**config.mk**
```make
export PLATFORM = ihp-sg13g2
export DESIGN_NAME = button_conditioner
export DESIGN_NICKNAME = d
export VERILOG_FILES = /design/src/rtl/button_conditioner.sv
export SDC_FILE = /design/constraint.sdc
export NUM_CORES = 1
export LEC_CHECK = 0
export ABC_AREA = 1
export ABC_CLOCK_PERIOD_IN_PS = 2800
export BUFFER_PORTS_ARGS = -buffer_cell sg13g2_buf_4
export CAP_MARGIN = 5
export CORE_MARGIN = 22
export CORE_UTILIZATION = 39
export CTS_BUF_LIST = sg13g2_buf_16
export CTS_CLUSTER_DIAMETER = 30
export DETAILED_ROUTE_END_ITERATION = 8
export SLEW_MARGIN = 20
export SYNTH_ARGS = -nofsm -noshare
export SYNTH_HDL_FRONTEND = slang
export SYNTH_SLANG_ARGS = --single-unit
```
**constraint.sdc**
```tcl
create_clock -name clk -period 2.8 [get_ports clk]
set_clock_uncertainty 0.15 [all_clocks]
set_input_delay 0 -clock clk [delete_from_list [all_inputs] [get_ports clk]]
set_output_delay 0 -clock clk [all_outputs]
set_load 0.02 [all_outputs]
```
**src/rtl/button_conditioner.sv**
```systemverilog
// button_conditioner: turns the raw run/stop and direction pushbuttons into
// clean control levels for the up/down counter stage.
// Each button has a 2-flop synchronizer, a stability-counter debounce FSM and
// a registered press pulse. By default each accepted press toggles its output.
// Build option BTN_HOLD_MODE_EN: enable follows the debounced run/stop level
// (count while held) instead of toggling; upDown always toggles.

// Debounce FSM states
//   state      | meaning
//   ST_LO      | button stably released
//   ST_WAIT_HI | s2 went high, counting stable-high cycles
//   ST_HI      | button stably pressed
//   ST_WAIT_LO | s2 went low, counting stable-low cycles
module btn_debounce #(
   parameter int DB_CNT   = 16,
   parameter int CNT_W    = 24,
   parameter bit HOLD     = 1'b0,
   parameter bit TOG_INIT = 1'b0
) (
   input  logic clk,
   input  logic rst,
   input  logic raw,
   output logic level,
   output logic press
);

   typedef enum logic [1:0] {
      ST_LO      = 2'd0,
      ST_WAIT_HI = 2'd1,
      ST_HI      = 2'd2,
      ST_WAIT_LO = 2'd3
   } state_t;

   localparam logic [CNT_W-1:0] CNT_TC  = CNT_W'(DB_CNT - 1);
   localparam logic [CNT_W-1:0] CNT_ONE = CNT_W'(1);

   state_t           state, state_nxt;
   logic             s1, s2;
   logic [CNT_W-1:0] cnt, cnt_nxt;
   logic             press_nxt;
   logic             stable_q, stable_nxt;
   logic             toggle_q;

   // Synchronizer, FSM state, counter and all registered outputs.
   always_ff @(posedge clk) begin
      if (rst) begin
         s1       <= 1'b0;
         s2       <= 1'b0;
         state    <= ST_LO;
         cnt      <= '0;
         press    <= 1'b0;
         stable_q <= 1'b0;
         toggle_q <= TOG_INIT;
      end else begin
         s1       <= raw;
         s2       <= s1;
         state    <= state_nxt;
         cnt      <= cnt_nxt;
         press    <= press_nxt;
         stable_q <= stable_nxt;
         toggle_q <= toggle_q ^ press_nxt;
      end
   end

   // Next state, stability counter and press detect; only press edges pulse.
   always_comb begin
      state_nxt = state;
      cnt_nxt   = cnt;
      press_nxt = 1'b0;
      case (state)
         ST_LO: begin
            if (s2) begin
               state_nxt = ST_WAIT_HI;
               cnt_nxt   = CNT_ONE;
            end else begin
               cnt_nxt   = '0;
            end
         end
         ST_WAIT_HI: begin
            if (!s2) begin
               state_nxt = ST_LO;
               cnt_nxt   = '0;
            end else if (cnt == CNT_TC) begin
               state_nxt = ST_HI;
               cnt_nxt   = '0;
               press_nxt = 1'b1;
            end else begin
               cnt_nxt   = cnt + CNT_ONE;
            end
         end
         ST_HI: begin
            if (!s2) begin
               state_nxt = ST_WAIT_LO;
               cnt_nxt   = CNT_ONE;
            end else begin
               cnt_nxt   = '0;
            end
         end
         ST_WAIT_LO: begin
            if (s2) begin
               state_nxt = ST_HI;
               cnt_nxt   = '0;
            end else if (cnt == CNT_TC) begin
               state_nxt = ST_LO;
               cnt_nxt   = '0;
            end else begin
               cnt_nxt   = cnt + CNT_ONE;
            end
         end
         default: begin
            state_nxt = ST_LO;
            cnt_nxt   = '0;
         end
      endcase
      stable_nxt = (state_nxt == ST_HI) || (state_nxt == ST_WAIT_LO);
   end

   // Both candidates are flops, so the selected level is glitch-free.
   assign level = HOLD ? stable_q : toggle_q;

endmodule

module button_conditioner #(
   parameter int DB_CNT = 16,
   parameter int CNT_W  = 24
) (
   input  logic clk,
   input  logic rst,
   input  logic btnEnRaw,
   input  logic btnDirRaw,
   output logic enable,
   output logic upDown,
   output logic enPress,
   output logic dirPress
);

`ifdef BTN_HOLD_MODE_EN
   localparam bit EN_HOLD = 1'b1;
`else
   localparam bit EN_HOLD = 1'b0;
`endif

   btn_debounce #(
      .DB_CNT   (DB_CNT),
      .CNT_W    (CNT_W),
      .HOLD     (EN_HOLD),
      .TOG_INIT (1'b0)
   ) u_en (
      .clk   (clk),
      .rst   (rst),
      .raw   (btnEnRaw),
      .level (enable),
      .press (enPress)
   );

   // Direction resets to "up".
   btn_debounce #(
      .DB_CNT   (DB_CNT),
      .CNT_W    (CNT_W),
      .HOLD     (1'b0),
      .TOG_INIT (1'b1)
   ) u_dir (
      .clk   (clk),
      .rst   (rst),
      .raw   (btnDirRaw),
      .level (upDown),
      .press (dirPress)
   );

endmodule

```
==> impl_results.html, run 1 <==
<table>
<tr><th>Metric</th><th>Value</th></tr>
<tr><th colspan="2">Synthesis</th></tr>
<tr><td>Library cells used by synthesis</td><td>21</td></tr>
<tr><td>Synthesized area</td><td>4900 um2</td></tr>
<tr><td>Number of synthesis warnings</td><td>1</td></tr>
<tr><td>Total of flip-flops plus latches after synthesis</td><td>60</td></tr>
<tr><td>Part of the Yosys area used for sequential elements</td><td>approximately three fifths</td></tr>
<tr><td>Cell count after synthesis</td><td>291</td></tr>
<tr><td>Mean area per synthesized cell</td><td>16.8 um2</td></tr>
<tr><th colspan="2">Timing</th></tr>
<tr><td>Fin. max-slew vios</td><td>0</td></tr>
<tr><td>Headroom to the max-slew limit</td><td>roughly nine tenths</td></tr>
<tr><td>Total setup violations reported at the end of the flow</td><td>0</td></tr>
<tr><td>Hold Fails Final Rpt</td><td>0</td></tr>
<tr><td>RSZ-0062 raised after global routing</td><td>no</td></tr>
<tr><td>Final critical-path required period</td><td>2.27 ns</td></tr>
<tr><td>Period Utilization, post-route</td><td>about four fifths</td></tr>
<tr><td>Total negative setup slack</td><td>0 ns</td></tr>
<tr><td>Max Freq</td><td>440 MHz</td></tr>
<tr><td>Pins over their fanout limit</td><td>1</td></tr>
<tr><td>Fin Hold WS</td><td>0.106 ns</td></tr>
<tr><td>Slew of the pin with the lowest slew margin</td><td>between 0.2 and 0.3 ns</td></tr>
<tr><th colspan="2">Drt</th></tr>
<tr><td>Violation count after the first detailed-route iteration</td><td>75</td></tr>
<tr><td>First-pass DRT Iterations</td><td>4</td></tr>
<tr><td>Wirelength, routed</td><td>6430 um</td></tr>
<tr><td>Post-detailed-route DRC marker count</td><td>0</td></tr>
<tr><td>Number of vias after detailed routing</td><td>1947</td></tr>
<tr><td>Routed wire per std cell</td><td>16.7 um</td></tr>
<tr><td>Number of vias per cell</td><td>5.06</td></tr>
<tr><td>Residual antenna-violating net count after detailed routing</td><td>0</td></tr>
<tr><th colspan="2">Worst setup path</th></tr>
<tr><td>Worst R2R End</td><td>u_dir.cnt[20]</td></tr>
<tr><td>Worst-case register-to-register setup slack</td><td>around 0.53 ns</td></tr>
<tr><td>Critical path type</td><td>reg -&gt; reg</td></tr>
<tr><td>Endpoint required time on the critical path</td><td>2.73 ns</td></tr>
<tr><td>CP Capture Type</td><td>register</td></tr>
<tr><td>Critical Path Source Type</td><td>register</td></tr>
<tr><td>Startpoint of the worst register-to-register path</td><td>u_dir.cnt[0]</td></tr>
<tr><td>Worst Reg-to-Reg Cells</td><td>12</td></tr>
<tr><td>Signal arrival time at the worst endpoint</td><td>between 2 and 2.5 ns</td></tr>
<tr><td>Crit Path Max Fanout</td><td>7</td></tr>
<tr><th colspan="2">Floorplanning</th></tr>
<tr><td>FP Rows</td><td>29</td></tr>
<tr><td>Starting density of the core</td><td>between 30% and 40%</td></tr>
<tr><td>Die area</td><td>24400 um2</td></tr>
<tr><td>Io pins</td><td>8</td></tr>
<tr><td>Die outline width</td><td>around 160 um</td></tr>
<tr><td>Chip height</td><td>156 um</td></tr>
<tr><td>Number of tap cells added at floorplan</td><td>0</td></tr>
<tr><td>Placeable core region</td><td>12300 um2</td></tr>
<tr><th colspan="2">Global route</th></tr>
<tr><td>Number of antenna violations at the first check in global routing</td><td>0</td></tr>
<tr><td>Number of global-route vias before repair</td><td>between 1500 and 2000</td></tr>
<tr><td>Final global-route overflow total</td><td>0</td></tr>
<tr><td>Overall fraction of global-route tracks in use</td><td>roughly 4%</td></tr>
<tr><td>Wire length of the first global-routing pass</td><td>approximately 11000 um</td></tr>
<tr><td>Pin count of the biggest net entering global routing</td><td>17</td></tr>
<tr><th colspan="2">Power</th></tr>
<tr><td>Power density normalized to cell area</td><td>376 nW/um2</td></tr>
<tr><td>Total power consumption of the routed design</td><td>2370 uW</td></tr>
<tr><td>Total leakage power</td><td>about 0.41 uW</td></tr>
<tr><td>Maximum vdd ir drop</td><td>5.03 mV</td></tr>
<tr><th colspan="2">Cells and area</th></tr>
<tr><td>Commonest non-fill, non-tap cells in the layout</td><td>sg13g2_dfrbpq_1, sg13g2_tiehi, sg13g2_inv_1, sg13g2_nor2_1, sg13g2_nor3_1</td></tr>
<tr><td>Area grow syn2layout</td><td>28.9%</td></tr>
<tr><td>Number of nets in the final layout</td><td>387</td></tr>
<tr><td>Diodes inserted</td><td>0</td></tr>
<tr><td>Share of layout cells above drive strength 1</td><td>8.57%</td></tr>
<tr><th colspan="2">Hold path</th></tr>
<tr><td>Critical hold path startpoint</td><td>u_en.s1</td></tr>
<tr><td>Number of cells traversed by the worst hold path</td><td>1</td></tr>
<tr><td>Terminating pin of the worst hold path</td><td>u_en.s2</td></tr>
<tr><td>Path class of the lowest-slack min-delay path</td><td>reg -&gt; reg</td></tr>
<tr><th colspan="2">CTS</th></tr>
<tr><td>CTS tree</td><td>done</td></tr>
<tr><td>Maximum clock insertion buffer count</td><td>2</td></tr>
<tr><td>Buffer count from post-CTS setup fixing</td><td>0</td></tr>
<tr><td>Clock tree sinks</td><td>60</td></tr>
<tr><td>Reg clk slew, reported paths</td><td>0.02 ns</td></tr>
<tr><td>CTS buffer count</td><td>17</td></tr>
<tr><td>Clock root buffer</td><td>sg13g2_buf_16</td></tr>
<tr><td>Skew-Pair Late Insertion Delay</td><td>0.21 ns</td></tr>
<tr><td>Maximum level of the CTS H-tree</td><td>4</td></tr>
<tr><th colspan="2">Placement</th></tr>
<tr><td>Final HPWL DP</td><td>roughly 4700 um</td></tr>
<tr><td>PortBufs</td><td>7</td></tr>
<tr><td>Placer Congestion</td><td>0.453</td></tr>
<tr><th colspan="2">Run</th></tr>
<tr><td>Max-capacitance violation count</td><td>0</td></tr>
<tr><th colspan="2">Run status</th></tr>
<tr><td>Run status</td><td>finished, violations left</td></tr>
<tr><td>Failing checks</td><td>fanout limit</td></tr>
</table>
-- flip-flops by register name, summed over array words and instances (netlist names) --
signal / count
u_dir.s2: 1
u_dir.level: 1
u_dir.state: 2
u_dir.s1: 1
u_en.state: 2
u_en.s1: 1
u_dir.press: 1
u_en.level: 1
u_en.cnt: 24
u_en.press: 1
u_en.s2: 1
u_dir.cnt: 24
-- critical path, cell delays in order (launching register included) --
cell	delay (ns)
sg13g2_dfrbpq_1	0.20
sg13g2_nand2_2	0.08
sg13g2_nor3_2	0.18
sg13g2_nand4_1	0.23
sg13g2_nor3_2	0.16
sg13g2_nand4_1	0.21
sg13g2_nor3_2	0.16
sg13g2_nand4_1	0.25
sg13g2_nor2_1	0.21
sg13g2_nand2_1	0.10
sg13g2_nor2b_1	0.10
sg13g2_nor2_1	0.05
sg13g2_nor3_1	0.07
-- worst max path at each step --
stage | endpoint | startpoint | slack (ns)
after global placement | u_dir.cnt[20] | u_dir.cnt[0] | 0.66
after detailed placement | u_dir.cnt[20] | u_dir.cnt[0] | 0.55
after global routing | u_dir.cnt[20] | u_dir.cnt[0] | 0.30
final | u_dir.cnt[20] | u_dir.cnt[0] | 0.53
after floorplan | u_en.cnt[23] | u_en.cnt[0] | 0.87
after CTS | u_dir.cnt[20] | u_dir.cnt[0] | 0.53
-- metrics by stage --
| stage | std cells | setup WS (ns) | utilization (%) | area (um2) |
|---|---|---|---|---|
| 2_1_floorplan | 350 | 0.870 | - | 5330 |
| 3_3_place_gp | 359 | 0.659 | 44.4 | 5450 |
| 3_5_place_dp | 359 | 0.552 | 44.4 | 5450 |
| 4_1_cts | 385 | 0.533 | 51.6 | 6320 |
| 5_1_grt | 385 | 0.296 | 51.6 | 6320 |
| 6_report | 385 | 0.530 | 51.6 | 6320 |
-- cells in the mapped netlist --
cell	count	area share (%)
sg13g2_and2_1	8	1.5
sg13g2_o21ai_1	11	2.0
sg13g2_nand2b_1	2	0.37
sg13g2_dfrbpq_1	60	60
sg13g2_a21oi_1	14	2.6
sg13g2_and3_1	3	0.78
sg13g2_inv_1	39	4.3
sg13g2_nand2_1	27	4.0
sg13g2_tiehi	1	0.15
sg13g2_buf_1	3	0.44
sg13g2_nand3b_1	1	0.26
sg13g2_nand2_2	1	0.22
sg13g2_nor2b_1	14	2.6
sg13g2_nor4_1	11	2.4
sg13g2_and4_1	2	0.59
sg13g2_nor3_1	29	5.4
sg13g2_nand4_1	8	1.8
sg13g2_nor3_2	8	2.7
sg13g2_nor2_1	42	6.2
sg13g2_nand3_1	3	0.56
sg13g2_xnor2_1	4	1.2
-- routing by layer --
layer / wire, um / vias to the layer above / GRT usage (%)
Metal5: 0 / - / 0
Metal4: 84 / 0 / 0
Metal3: 2520 / 26 / 5.85
Metal2: 3820 / 789 / 11.1
Metal1: - / 1132 / -
-- kinds of logic after synthesis --
kind of cell           after synthesis  synth area share, %
buffers and inverters               42                 4.77
AND/OR/NAND/NOR                    159                 29.3
flip-flops                          60                 60.0
AO/OA/AOI/OAI                       25                 4.63
other                                1                0.148
XOR/XNOR                             4                 1.18
-- cell type report --
class | instances | area (um2)
clock buffer | 17 | 771
multi-input combinational | 188 | 1720
clock inverter | 4 | 21.8
inverter | 39 | 212
sequential | 60 | 2940
timing repair buffer | 17 | 220
tie | 60 | 435
fill | 692 | 5940
-- report_power, final --
group	total [uW]	switching [uW]	internal, uW
sequential	1170	1.28	1160
clock	1190	310	877
combinational	21.6	13.3	8.27
-- what timing repair did --
action,4_1_cts,5_1_grt
hold buffers,5,0
gates resized for setup,0,0
endpoints found under the hold margin,21,0
No activity file was read; power rests on OpenSTA's default activity.
==> run 2: changes to the inputs <==
--- a/config.mk
+++ b/config.mk
@@ -6,7 +6,7 @@
 export NUM_CORES = 1
 export LEC_CHECK = 0
 export ABC_AREA = 1
-export ABC_CLOCK_PERIOD_IN_PS = 2800
+export ABC_CLOCK_PERIOD_IN_PS = 2100
 export BUFFER_PORTS_ARGS = -buffer_cell sg13g2_buf_4
 export CAP_MARGIN = 5
 export CORE_MARGIN = 22
==> constraint.sdc (replaced) <==
create_clock -name clk -period 2.1 [get_ports clk]
set_clock_uncertainty 0.15 [all_clocks]
set_input_delay 0 -clock clk [delete_from_list [all_inputs] [get_ports clk]]
set_output_delay 0 -clock clk [all_outputs]
set_load 0.02 [all_outputs]
==> run 2 against run 1 <==
The run still ends with fanout limit unresolved. Non-clock buffer count grew 12. Power grew 33%. Worst hold slack gained 0.0030 ns. Cell count grew 3.1%. Highest routed layer unchanged. Wire length shrank 2.3%. Die area is the same. Count of clock-buffer cells in the layout is the same. Via count grew 2.6%. Setup slack lost 0.44 ns. Utilization grew 0.59 points. Critical path depth grew 2.
==> impl_results.html, run 2 (synthesized netlist as in run 1, its figures left out) <==
<table>
<tr><th>Metric</th><th>Value</th></tr>
<tr><th colspan="2">Run status</th></tr>
<tr><td>Run status</td><td>finished, violations left</td></tr>
<tr><td>Failing checks</td><td>fanout limit</td></tr>
<tr><th colspan="2">Global route</th></tr>
<tr><td>Number of antenna violations at the first check in global routing</td><td>0</td></tr>
<tr><td>Wire length of the first global-routing pass</td><td>10800 um</td></tr>
<tr><td>Overall fraction of global-route tracks in use</td><td>3.90%</td></tr>
<tr><td>Pin count of the biggest net entering global routing</td><td>17</td></tr>
<tr><td>Number of global-route vias before repair</td><td>between 1500 and 2000</td></tr>
<tr><td>Final global-route overflow total</td><td>0</td></tr>
<tr><th colspan="2">CTS</th></tr>
<tr><td>CTS tree</td><td>done</td></tr>
<tr><td>Clock tree sinks</td><td>60</td></tr>
<tr><td>Maximum level of the CTS H-tree</td><td>4</td></tr>
<tr><td>Clock root buffer</td><td>sg13g2_buf_16</td></tr>
<tr><td>Skew-Pair Late Insertion Delay</td><td>0.21 ns</td></tr>
<tr><td>CTS buffer count</td><td>17</td></tr>
<tr><td>Maximum clock insertion buffer count</td><td>2</td></tr>
<tr><td>Reg clk slew, reported paths</td><td>0.02 ns</td></tr>
<tr><td>Post_cts resized</td><td>0</td></tr>
<tr><th colspan="2">Worst setup path</th></tr>
<tr><td>Worst-case register-to-register setup slack</td><td>0.09 ns</td></tr>
<tr><td>Worst R2R End</td><td>u_en.cnt[19]</td></tr>
<tr><td>Crit Path Max Fanout</td><td>4</td></tr>
<tr><td>Startpoint of the worst register-to-register path</td><td>u_en.cnt[0]</td></tr>
<tr><td>Critical path type</td><td>reg -&gt; reg</td></tr>
<tr><td>CP Capture Type</td><td>register</td></tr>
<tr><td>Signal arrival time at the worst endpoint</td><td>between 1.5 and 2 ns</td></tr>
<tr><td>Critical Path Source Type</td><td>register</td></tr>
<tr><td>Worst Reg-to-Reg Cells</td><td>14</td></tr>
<tr><td>Endpoint required time on the critical path</td><td>2.03 ns</td></tr>
<tr><td>Launching element of the worst setup path</td><td>u_en.cnt[0]</td></tr>
<tr><th colspan="2">Drt</th></tr>
<tr><td>Post-detailed-route DRC marker count</td><td>0</td></tr>
<tr><td>Wirelength, routed</td><td>~6300 um</td></tr>
<tr><td>First-pass DRT Iterations</td><td>4</td></tr>
<tr><td>Number of vias after detailed routing</td><td>1998</td></tr>
<tr><td>Number of vias per cell</td><td>between 5 and 6</td></tr>
<tr><td>Routed wire per std cell</td><td>around 16 um</td></tr>
<tr><td>Violation count after the first detailed-route iteration</td><td>60</td></tr>
<tr><td>Residual antenna-violating net count after detailed routing</td><td>0</td></tr>
<tr><th colspan="2">Hold path</th></tr>
<tr><td>Critical hold path startpoint</td><td>u_dir.s1</td></tr>
<tr><td>Terminating pin of the worst hold path</td><td>u_dir.s2</td></tr>
<tr><td>Path class of the lowest-slack min-delay path</td><td>reg -&gt; reg</td></tr>
<tr><td>Number of cells traversed by the worst hold path</td><td>1</td></tr>
<tr><th colspan="2">Power</th></tr>
<tr><td>Switching part of the total</td><td>a little over an eighth</td></tr>
<tr><td>Comb power frac</td><td>0.8%</td></tr>
<tr><td>Sequential Power Share</td><td>49.1%</td></tr>
<tr><td>Int Power</td><td>between 2000 and 3000 uW</td></tr>
<tr><td>Clock network fraction of design power</td><td>50.0%</td></tr>
<tr><td>Power density normalized to cell area</td><td>495 nW/um2</td></tr>
<tr><td>Switching component of the power</td><td>431 uW</td></tr>
<tr><td>Total leakage power</td><td>0.407 uW</td></tr>
<tr><td>Maximum vdd ir drop</td><td>between 6 and 7 mV</td></tr>
<tr><th colspan="2">Cells and area</th></tr>
<tr><td>Largest registers ranked by flip-flop count</td><td>u_dir.cnt (24), u_en.cnt (24)</td></tr>
<tr><td>Final cell count without fillers</td><td>397</td></tr>
<tr><td>Diodes inserted</td><td>0</td></tr>
<tr><td>Share of layout cells above drive strength 1</td><td>under 10%</td></tr>
<tr><td>Commonest non-fill, non-tap cells in the layout</td><td>sg13g2_dfrbpq_1, sg13g2_tiehi, sg13g2_inv_1, sg13g2_nor2_1, sg13g2_nor3_1</td></tr>
<tr><td>Number of nets in the final layout</td><td>399</td></tr>
<tr><td>Area grow syn2layout</td><td>30.4%</td></tr>
<tr><th colspan="2">Placement</th></tr>
<tr><td>Final HPWL DP</td><td>about 4500 um</td></tr>
<tr><td>PortBufs</td><td>7</td></tr>
<tr><td>Placer Congestion</td><td>about 0.45</td></tr>
<tr><td>Placed insts</td><td>366</td></tr>
<tr><th colspan="2">Run</th></tr>
<tr><td>Max-capacitance violation count</td><td>0</td></tr>
<tr><th colspan="2">Floorplanning</th></tr>
<tr><td>Placeable core region</td><td>12300 um2</td></tr>
<tr><td>Number of tap cells added at floorplan</td><td>0</td></tr>
<tr><td>Starting density of the core</td><td>40.0%</td></tr>
<tr><td>Io pins</td><td>8</td></tr>
<tr><td>Die outline width</td><td>approximately 160 um</td></tr>
<tr><td>FP Rows</td><td>29</td></tr>
<tr><td>Die area</td><td>24400 um2</td></tr>
<tr><td>Chip height</td><td>roughly 160 um</td></tr>
<tr><th colspan="2">Timing</th></tr>
<tr><td>Fin. max-slew vios</td><td>0</td></tr>
<tr><td>Max Freq</td><td>498 MHz</td></tr>
<tr><td>Hold Fails Final Rpt</td><td>0</td></tr>
<tr><td>Fin Hold WS</td><td>0.109 ns</td></tr>
<tr><td>Final critical-path required period</td><td>2.01 ns</td></tr>
<tr><td>Headroom to the max-slew limit</td><td>88.7%</td></tr>
<tr><td>Slew of the pin with the lowest slew margin</td><td>0.283 ns</td></tr>
<tr><td>Period Utilization, post-route</td><td>between 90% and 100%</td></tr>
<tr><td>Pins over their fanout limit</td><td>1</td></tr>
<tr><td>Total setup violations reported at the end of the flow</td><td>0</td></tr>
</table>
-- run 2: cell types whose count changed in the layout (fill, tap and decap cells not counted) --
cell	delta
sg13g2_dlygate4sd3_1	-2
sg13g2_buf_2	+2
sg13g2_buf_1	+12
-- run 2: area by class of cell --
class | count | area (um2)
clock buffers | 17 | 771
clock inverters | 4 | 21.8
fillers | 667 | 5870
inverters | 39 | 212
multi-input cells | 188 | 1720
flip-flops and latches | 60 | 2940
tie cells | 60 | 435
repair buffers | 29 | 292
-- run 2: how the worst max path moves through the flow --
stage	endpoint	slack (ns)	cells after the start
floorplan	u_en.cnt[23]	0.17	11
global placement	u_en.cnt[23]	0.17	11
detailed placement	u_en.cnt[23]	0.09	11
CTS	u_en.cnt[23]	0.05	11
global route	u_en.cnt[19]	-0.04	14
finish	u_en.cnt[19]	0.09	14
-- run 2: repair_timing --
item                                    CTS  global route
hold buffers                              3             0
setup buffers                             0             7
endpoints found under the setup margin    0             9
hold endpoints to repair                 17             0
-- run 2: stage by stage --
step           area [um2]  setup TNS, ns  setup slack, ns  util, %  power, uW
2_1_floorplan        5330              0            0.170        -       1580
3_3_place_gp         5500              0            0.168     44.8       1590
3_5_place_dp         5500              0           0.0942     44.8       1590
4_1_cts              6340              0           0.0458     51.7       3190
5_1_grt              6390         -0.120          -0.0444     52.2       3230
6_report             6390              0           0.0939     52.2       3160
-- run 2: layer usage --
metal	vias to the layer above	GRT usage [%]	wire, um
Metal1	1171	-	-
Metal5	-	0	0
Metal3	21	6.10	2560
Metal2	806	9.96	3660
Metal4	0	0	60
-- run 2: power by group through the flow --
stage | logic (uW) | registers [uW] | clock network (uW)
detailed placement | 21.6 | 1570 | 0
finish | 26.6 | 1550 | 1580
global placement | 21.4 | 1570 | 0
floorplan | 16.8 | 1570 | 0
CTS | 25.3 | 1550 | 1610
global route | 31.3 | 1550 | 1650
-- run 2: worst max-delay path, cell delays in order, from the launching register on --
cell	delay [ns]
sg13g2_dfrbpq_1	0.19
sg13g2_nand2_1	0.11
sg13g2_nor3_2	0.11
sg13g2_nand4_1	0.11
sg13g2_buf_2	0.11
sg13g2_nor3_2	0.13
sg13g2_nand4_1	0.15
sg13g2_buf_2	0.12
sg13g2_nor3_2	0.09
sg13g2_nand4_1	0.16
sg13g2_buf_1	0.12
sg13g2_nor2_1	0.12
sg13g2_and2_1	0.13
sg13g2_nor2_1	0.04
sg13g2_nor3_1	0.06
